--- src/rtl/str_pkg.sv ---
// Shared types and constants for the upper-casing character FIFO.
package str_pkg;

    localparam int CHAR_W = 8;

    localparam logic [CHAR_W-1:0] LOWER_A     = 8'h61;
    localparam logic [CHAR_W-1:0] LOWER_Z     = 8'h7A;
    localparam logic [CHAR_W-1:0] CASE_OFFSET = 8'h20;

    typedef enum logic {
        IDLE,
        BODY
    } len_state_t;

    typedef struct packed {
        logic              last;
        logic [CHAR_W-1:0] data;
    } fifo_entry_t;

endpackage

--- src/rtl/str_sync_fifo.sv ---
// Generic first-word-fall-through synchronous FIFO: head entry is always visible on rd_data_o.
module str_sync_fifo #(
    parameter int DEPTH = 16,
    parameter int W     = 9
) (
    input  logic                   clk,
    input  logic                   rst_n,
    input  logic                   wr_en_i,
    input  logic [W-1:0]           wr_data_i,
    input  logic                   rd_en_i,
    output logic [W-1:0]           rd_data_o,
    output logic [$clog2(DEPTH):0] level_o
);

    localparam int AW = $clog2(DEPTH);
    localparam logic [AW:0] FULL_LVL = DEPTH[AW:0];

    logic [W-1:0]  mem_q [DEPTH];
    logic [AW-1:0] wr_ptr_q, wr_ptr_d;
    logic [AW-1:0] rd_ptr_q, rd_ptr_d;
    logic [AW:0]   level_q, level_d;
    logic          push, pop;

    assign push = wr_en_i && (level_q != FULL_LVL);
    assign pop  = rd_en_i && (level_q != '0);

    // Pointers wrap naturally because DEPTH is a power of two.
    always_comb begin
        wr_ptr_d = wr_ptr_q;
        rd_ptr_d = rd_ptr_q;
        level_d  = level_q;
        if (push) wr_ptr_d = wr_ptr_q + 1'b1;
        if (pop)  rd_ptr_d = rd_ptr_q + 1'b1;
        case ({push, pop})
            2'b10:   level_d = level_q + 1'b1;
            2'b01:   level_d = level_q - 1'b1;
            default: level_d = level_q;
        endcase
    end

    always_ff @(posedge clk or negedge rst_n) begin
        if (!rst_n) begin
            wr_ptr_q <= '0;
            rd_ptr_q <= '0;
            level_q  <= '0;
        end else begin
            wr_ptr_q <= wr_ptr_d;
            rd_ptr_q <= rd_ptr_d;
            level_q  <= level_d;
        end
    end

    always_ff @(posedge clk) begin
        if (push) mem_q[wr_ptr_q] <= wr_data_i;
    end

    assign rd_data_o = mem_q[rd_ptr_q];
    assign level_o   = level_q;

endmodule

--- src/rtl/str_case_fifo.sv ---
// Upper-cases incoming ASCII characters into a FWFT FIFO and reports the length
// of each input string as it completes, independent of output back-pressure.
module str_case_fifo
    import str_pkg::*;
#(
    parameter int DEPTH = 16,
    parameter int LEN_W = 8
) (
    input  logic                   clk,
    input  logic                   rst_n,
    input  logic                   in_valid,
    output logic                   in_ready,
    input  logic [CHAR_W-1:0]      in_data,
    input  logic                   in_last,
    output logic                   out_valid,
    input  logic                   out_ready,
    output logic [CHAR_W-1:0]      out_data,
    output logic                   out_last,
    output logic                   len_valid,
    output logic [LEN_W-1:0]       len_data,
    output logic [$clog2(DEPTH):0] level
);

    localparam int AW = $clog2(DEPTH);
    localparam logic [AW:0] FULL_LVL = DEPTH[AW:0];

    function automatic logic [CHAR_W-1:0] to_upper(input logic [CHAR_W-1:0] c);
        if (c >= LOWER_A && c <= LOWER_Z) return c - CASE_OFFSET;
        return c;
    endfunction

    function automatic logic [LEN_W-1:0] sat_inc(input logic [LEN_W-1:0] c);
        return (&c) ? c : c + 1'b1;
    endfunction

    fifo_entry_t wr_entry, rd_entry;
    logic        accept;

    assign in_ready      = (level < FULL_LVL);
    assign accept        = in_valid && in_ready;
    assign wr_entry.last = in_last;
    assign wr_entry.data = to_upper(in_data);

    str_sync_fifo #(
        .DEPTH (DEPTH),
        .W     ($bits(fifo_entry_t))
    ) u_fifo (
        .clk       (clk),
        .rst_n     (rst_n),
        .wr_en_i   (accept),
        .wr_data_i (wr_entry),
        .rd_en_i   (out_ready),
        .rd_data_o (rd_entry),
        .level_o   (level)
    );

    assign out_valid = (level != '0);
    assign out_data  = rd_entry.data;
    assign out_last  = rd_entry.last;

    len_state_t       state_q;
    logic [LEN_W-1:0] count_q;
    logic             len_valid_q;
    logic [LEN_W-1:0] len_data_q;

    // Length tracker: counts accepted characters, saturating rather than wrapping.
    always_ff @(posedge clk or negedge rst_n) begin
        if (!rst_n) begin
            state_q     <= IDLE;
            count_q     <= '0;
            len_valid_q <= 1'b0;
            len_data_q  <= '0;
        end else begin
            len_valid_q <= 1'b0;
            if (accept) begin
                case (state_q)
                    IDLE: begin
                        if (in_last) begin
                            len_valid_q <= 1'b1;
                            len_data_q  <= LEN_W'(1);
                        end else begin
                            state_q <= BODY;
                            count_q <= LEN_W'(1);
                        end
                    end
                    BODY: begin
                        if (in_last) begin
                            len_valid_q <= 1'b1;
                            len_data_q  <= sat_inc(count_q);
                            count_q     <= '0;
                            state_q     <= IDLE;
                        end else begin
                            count_q <= sat_inc(count_q);
                        end
                    end
                    default: state_q <= IDLE;
                endcase
            end
        end
    end

    assign len_valid = len_valid_q;
    assign len_data  = len_data_q;

endmodule
--- config.mk ---
export PLATFORM = ihp-sg13g2
export DESIGN_NAME = str_case_fifo
export DESIGN_NICKNAME = d
export VERILOG_FILES = /design/src/rtl/str_pkg.sv /design/src/rtl/str_sync_fifo.sv /design/src/rtl/str_case_fifo.sv
export SDC_FILE = /design/constraint.sdc
export NUM_CORES = 1
export LEC_CHECK = 0
export BUFFER_PORTS_ARGS = -buffer_cell sg13g2_buf_2
export CAP_MARGIN = 5
export CORE_MARGIN = 35
export CORE_UTILIZATION = 60
export CTS_BUF_LIST = sg13g2_buf_16
export CTS_CLUSTER_DIAMETER = 40
export DETAILED_ROUTE_END_ITERATION = 7
export PLACE_DENSITY = 0.82
export SLEW_MARGIN = 20
export SYNTH_ARGS = -nofsm -noshare
export SYNTH_HDL_FRONTEND = slang
export SYNTH_SLANG_ARGS = --single-unit
--- constraint.sdc ---
create_clock -name clk -period 1.35 [get_ports clk]
set_input_delay 0.0675 -clock clk [delete_from_list [all_inputs] [get_ports clk]]
set_output_delay 0.0675 -clock clk [all_outputs]
set_load 0.05 [all_outputs]
### Word-level counts from Yosys, hierarchy flattened

Memories as Yosys holds them, arrays and structs flattened.
Index checks and enable logic that the tools add are counted.

* bits in registers: 31
* bits in writable memories: 144
* bits of input ports: 13
* output and inout port bits: 25
* word-level logic and storage cells: 49
* memories: 1

* add/subtract/negate cells: 6
* magnitude comparators: 3
* eq/ne operators: 6
* mux-type cells: 16
* bitwise operators: 1
* reduce and logical (&&, ||, !) cells: 9

Memory list
* u_fifo.mem_q: words 16, width 9, read ports 1, clocked after Yosys merged registers in 0, wr ports 1, line str_sync_fifo.sv:18 `logic [W-1:0] mem_q [DEPTH];`

Operators with widths (number)
* 2-to-1 mux 8 bit: 7
* one-hot mux 8 bit (2 select lines): 2
* one-hot mux 5 bit (2 select lines): 1
* adder 4 x 1 -> 4 bit (second input constant): 2
* adder 8 x 1 -> 8 bit (second input constant): 1
* >= comparator 8 x 7 -> 1 bit (second input constant): 1
* less-or-equal comparator 8 x 7 -> 1 bit (second input constant): 1
* AND reduction 8 bit: 1
* subtractor 8 x 6 -> 8 bit (second input constant): 1
* 2-to-1 mux 1 bit: 6
* != test 2 bit (second input constant): 3
* adder 5 x 1 -> 5 bit (second input constant): 1
* < comparator 5 bit (second input constant): 1
* != test 5 bit (second input constant): 1
* nonzero test 5 bit: 1
* subtractor 5 x 1 -> 5 bit (second input constant): 1
* logical AND 1 bit: 4
* AND reduction 3 bit: 1
* equality test 2 x 1 -> 1 bit (second input constant): 1
* equality test 2 bit (second input constant): 1
* AND reduction 2 bit: 1
* nonzero test 2 bit: 1
* NOT 1 bit: 1

### Logic depth before layout (Yosys ltp)

* depth in word-level cells: 5
* gate-level depth with buffers: 8
* depth with buffers taken out: 6

### Modules after synthesis

A second synthesis with hierarchy kept.

* cells, all modules: 633
* area, all modules: 15346.0 um2

By module, submodules not included
* str_sync_fifo: instances 1, cells each 520, area an instance 13626.0 um2, sequential area each 7691.2 um2
* str_case_fifo: instances 1, cells each 113, area an instance 1720.0 um2, sequential area each 881.8 um2

### Worst setup path before layout

Ideal clock, no wire load.

* kind: register -> output
* from: register u_fifo.rd_ptr_q[0]
* to: output port out_data[7]
* arrival: 1341 ps
* data required time: 1283 ps
* setup slack: -58 ps
* cell stages (with the launch flop): 6
* buffers on the path: 2
* path through: dfrbpq_1 -> buf_2 -> buf_2 -> mux4_1 -> nor2_1 -> nor4_1

* word-level cells in the longest chain between the ends: 1

Ends and longest elaborated chain
* start, declared: line str_sync_fifo.sv:20 `logic [AW-1:0] rd_ptr_q, rd_ptr_d;`
* start signal, assigned: line str_sync_fifo.sv:48 `rd_ptr_q <= rd_ptr_d;`
* memory (16 x 9 bit)
* end, declared: line str_case_fifo.sv:17 `output logic [CHAR_W-1:0] out_data,`

Every way passes these cells.

### Worst setup path after layout

* from: register u_fifo.rd_ptr_q[0]
* to: output port out_data[5]

The elaborated chain is that of the path after synthesis.

==> impl_results.md <==
* Global-route wire length before repair at 46,410 um
* Final #Nets at 917
* Max_cap viols at 0
* WP data required at 1.28 ns
* Full die area at 52,370 um^2
* Tap cells at 0
* Power per Cell Area at 1334 nW/um^2
* Fin util at 78.88%
* Post-synthesis simple-gate area fraction at 8.712%
* Design area at 19,360 um^2
* Pins over their fanout limit at 1
* Max incr delay on CP at 0.24 ns
* DRC viols at 0
* Unrepaired setup endpoints after global routing: yes
* Synth area leader: dfrbpq_1
* Minimum clock period at 1.404 ns
* Top-area cell type share of the netlist area at 56.62%
* ANT cells at 0
* Slew margin rel. at 86.29%
* DR top layer: Metal5
* Worst-path clk slew at 0.02 ns
* Worst-margin pin slew at 0.3438 ns
* Hold slack at 0.03997 ns
* Worst-case reg-to-reg path depth at 6
* Skew-Pair Late Insertion Delay at 0.29 ns
* Hold Vio Cnt, Final at 0
* Hpwl dp at 20,330 um
* Violated checks: max-fanout violations, negative setup slack
* Synthesized area at 15,140 um^2
* Stages on worst setup path at 7
* Register bit total from synthesis at 175
* Top FF cell, synth: dfrbpq_1
* Hold Crit Depth at 2
* Final setup viols at 6
* Arr. time, crit path at 1.34 ns
* Initial antenna violation count at 0
* DRT iter0 DRCs at 367
* Total GRT Usage at 7.771%
* Vias in the first global route at 6,217
* Ports at 38
* Commonest cells in the netlist: 175 x dfrbpq_1, 129 x mux2_1, 50 x nor2_1, 36 x mux4_1, 28 x nand2_1
* CTS H-tree lvls at 5
* GRT overflow at 0
* Cells along the critical path: buf_16 > buf_2 > mux4_1 > nor2b_1 > a21oi_1 > a21oi_2 > buf_8
* Compound-Gate Fraction of Synth Area at 3.965%
* Routability Congestion at 0.5057
* Register area share after synthesis at 56.62%
* Storage element area at 8580 um^2
* Input/output buffers at 37
* Starting Density at 61.68%
* Most frequent cell after synthesis: dfrbpq_1
* Clock skew at 0.01163 ns
* Critical path class: reg2out
* Pin count of the biggest net entering global routing at 17
* Post-synth cell types at 35
* Warnings from Yosys at 1
* Row Count at 41
* Max stage delay cell, worst path: dfrbpq_2
* Slew Limit Fails at 0
* WL Metal3 at 12,510 um
* CP max FO at 6
* Placed Instance Area at 16,590 um^2
* Synthesized instance count at 636
* Max Root-Sink Buffers at 3
* Fmax at 712.3 MHz
* Period utilization at 104.0%
* Kind of end point of the critical path: output pin
* Vias at 5,876
* Die Wd at 228.9 um
* Share of post-route cells with drive strength above 1 at 17.01%
* Total CTS buffers at 49
* Avg Inst Size Synth at 23.81 um^2
* Crit path buf inv count at 3
* WL Metal4 at 1408 um
* Startpoint types: flip-flop
* Via density per instance at 6.408
* Core Area at 24,550 um^2
* Status: complete, but fails checks
* Worst Hold Class: in2reg
* Power Total at 25.83 mW
* Drt first pass iters at 5
* Root buf cell: buf_16
* Mux share of post-synthesis cell area at 24.52%
* Area of the multi-input gates at 5900 um^2
* Final WS setup at -0.05395 ns
* Antenna-violating nets left at 0
* Die Y at 228.9 um
* CTS tree: done
* P&R area growth vs syn at 27.89%
* Worst reg2reg setup slack at 0.11 ns
* # fillers at 792
* WL final at 30,590 um
* Top post-synthesis cells by area: dfrbpq_1 57%, mux2_1 15%, mux4_1 9.1%
* Main combinational cell family by area after synthesis: multiplexers
* XOR/XNOR share of the synthesized area at 0.9587%
* Placement Setup Slack at 0.05387 ns
* Lkg Pwr at 517.3 nW
* Top delay family on crit path: buffers and inverters
* WL/cell at 33.35 um
* VDD IR max at 12.32 mV
* TritonCTS Sinks at 175
* Metal2 WL at 16,630 um
placed cells by master, fill, tap and decap left out, types with 5 or more instances in the layout:
master,n
mux2_1,129
inv_1,27
a21oi_1,26
nor3_1,10
tiehi,144
xnor2_1,8
nor3_2,10
o21ai_1,26
mux4_1,36
nor2_2,7
dfrbpq_1,171
and2_1,5
a22oi_1,5
buf_1,59
nor4_2,6
buf_8,13
buf_4,6
nor2_1,45
nand2_1,27
buf_16,52
nand2b_1,10
nand3_1,9
buf_2,49
nor2b_1,6
per-stage QoR:
step | std cells | setup TNS [ns]
5_1_grt | 917 | -0.9074
6_report | 917 | -0.1590
3_3_place_gp | 841 | 0
3_5_place_dp | 841 | 0
2_1_floorplan | 779 | 0
4_1_cts | 914 | -0.3721
final cells by class:
| type | instances | area share, % |
|---|---|---|
| clock buffer | 49 | 11.48 |
| tie | 144 | 5.397 |
| sequential | 175 | 44.31 |
| clock inverter | 15 | 0.4217 |
| timing repair buffer | 134 | 7.581 |
| inverter | 12 | 0.3373 |
| multi-input combinational | 388 | 30.47 |
worst paths after layout:
check,from,to
worst max register to register,u_fifo.level_o[4]$_DFFE_PN0P_,u_fifo.mem_q[15][2]$_DFFE_PP_
min in group asynchronous,rst_n,len_data[2]$_DFFE_PN0P_
max in group asynchronous,rst_n,u_fifo.wr_ptr_q[3]$_DFFE_PN0P_
worst min-delay path,in_data[7],u_fifo.mem_q[2][7]$_DFFE_PP_
worst max-delay path,u_fifo.rd_ptr_q[0]$_DFFE_PN0P_,out_data[5]
worst min register to register,len_data[3]$_DFFE_PN0P_,len_data[3]$_DFFE_PN0P_
state kept, by name, summed over array words and instances (netlist names):
| register | flops |
|---|---|
| count_q | 8 |
| u_fifo.wr_ptr_q | 4 |
| state_q | 1 |
| len_valid | 1 |
| u_fifo.rd_ptr_q | 4 |
| u_fifo.level_o | 5 |
| u_fifo.mem_q | 144 |
| len_data | 8 |
routing by layer:
| metal | vias up | global-route usage (%) |
|---|---|---|
| Metal1 | 2834 | - |
| Metal2 | 2828 | 19.98 |
| Metal3 | 210 | 11.63 |
| Metal4 | 4 | 0.3814 |
| Metal5 | - | 0 |
what timing repair did:
action,in CTS,in global routing
pin swaps,6,4
setup endpoints to repair,9,35
hold buffers,2,2
setup buffers,7,1
gates resized for setup,36,14
endpoints found under the hold margin,4,4
power by group:
part | total (mW) | internal [mW] | switching, mW
sequential | 11.3 | 10.2 | 1.07
clock | 7.36 | 5.29 | 2.07
combinational | 7.17 | 3.89 | 3.28
logic make-up after synthesis:
| group | count (synthesis) |
|---|---|
| xor+xnor | 10 |
| other cells | 1 |
| flops | 175 |
| simple gates | 150 |
| compound gates | 63 |
| buf+inv | 72 |
| mux | 165 |
Note: power is estimated with default switching activity, not from simulation.
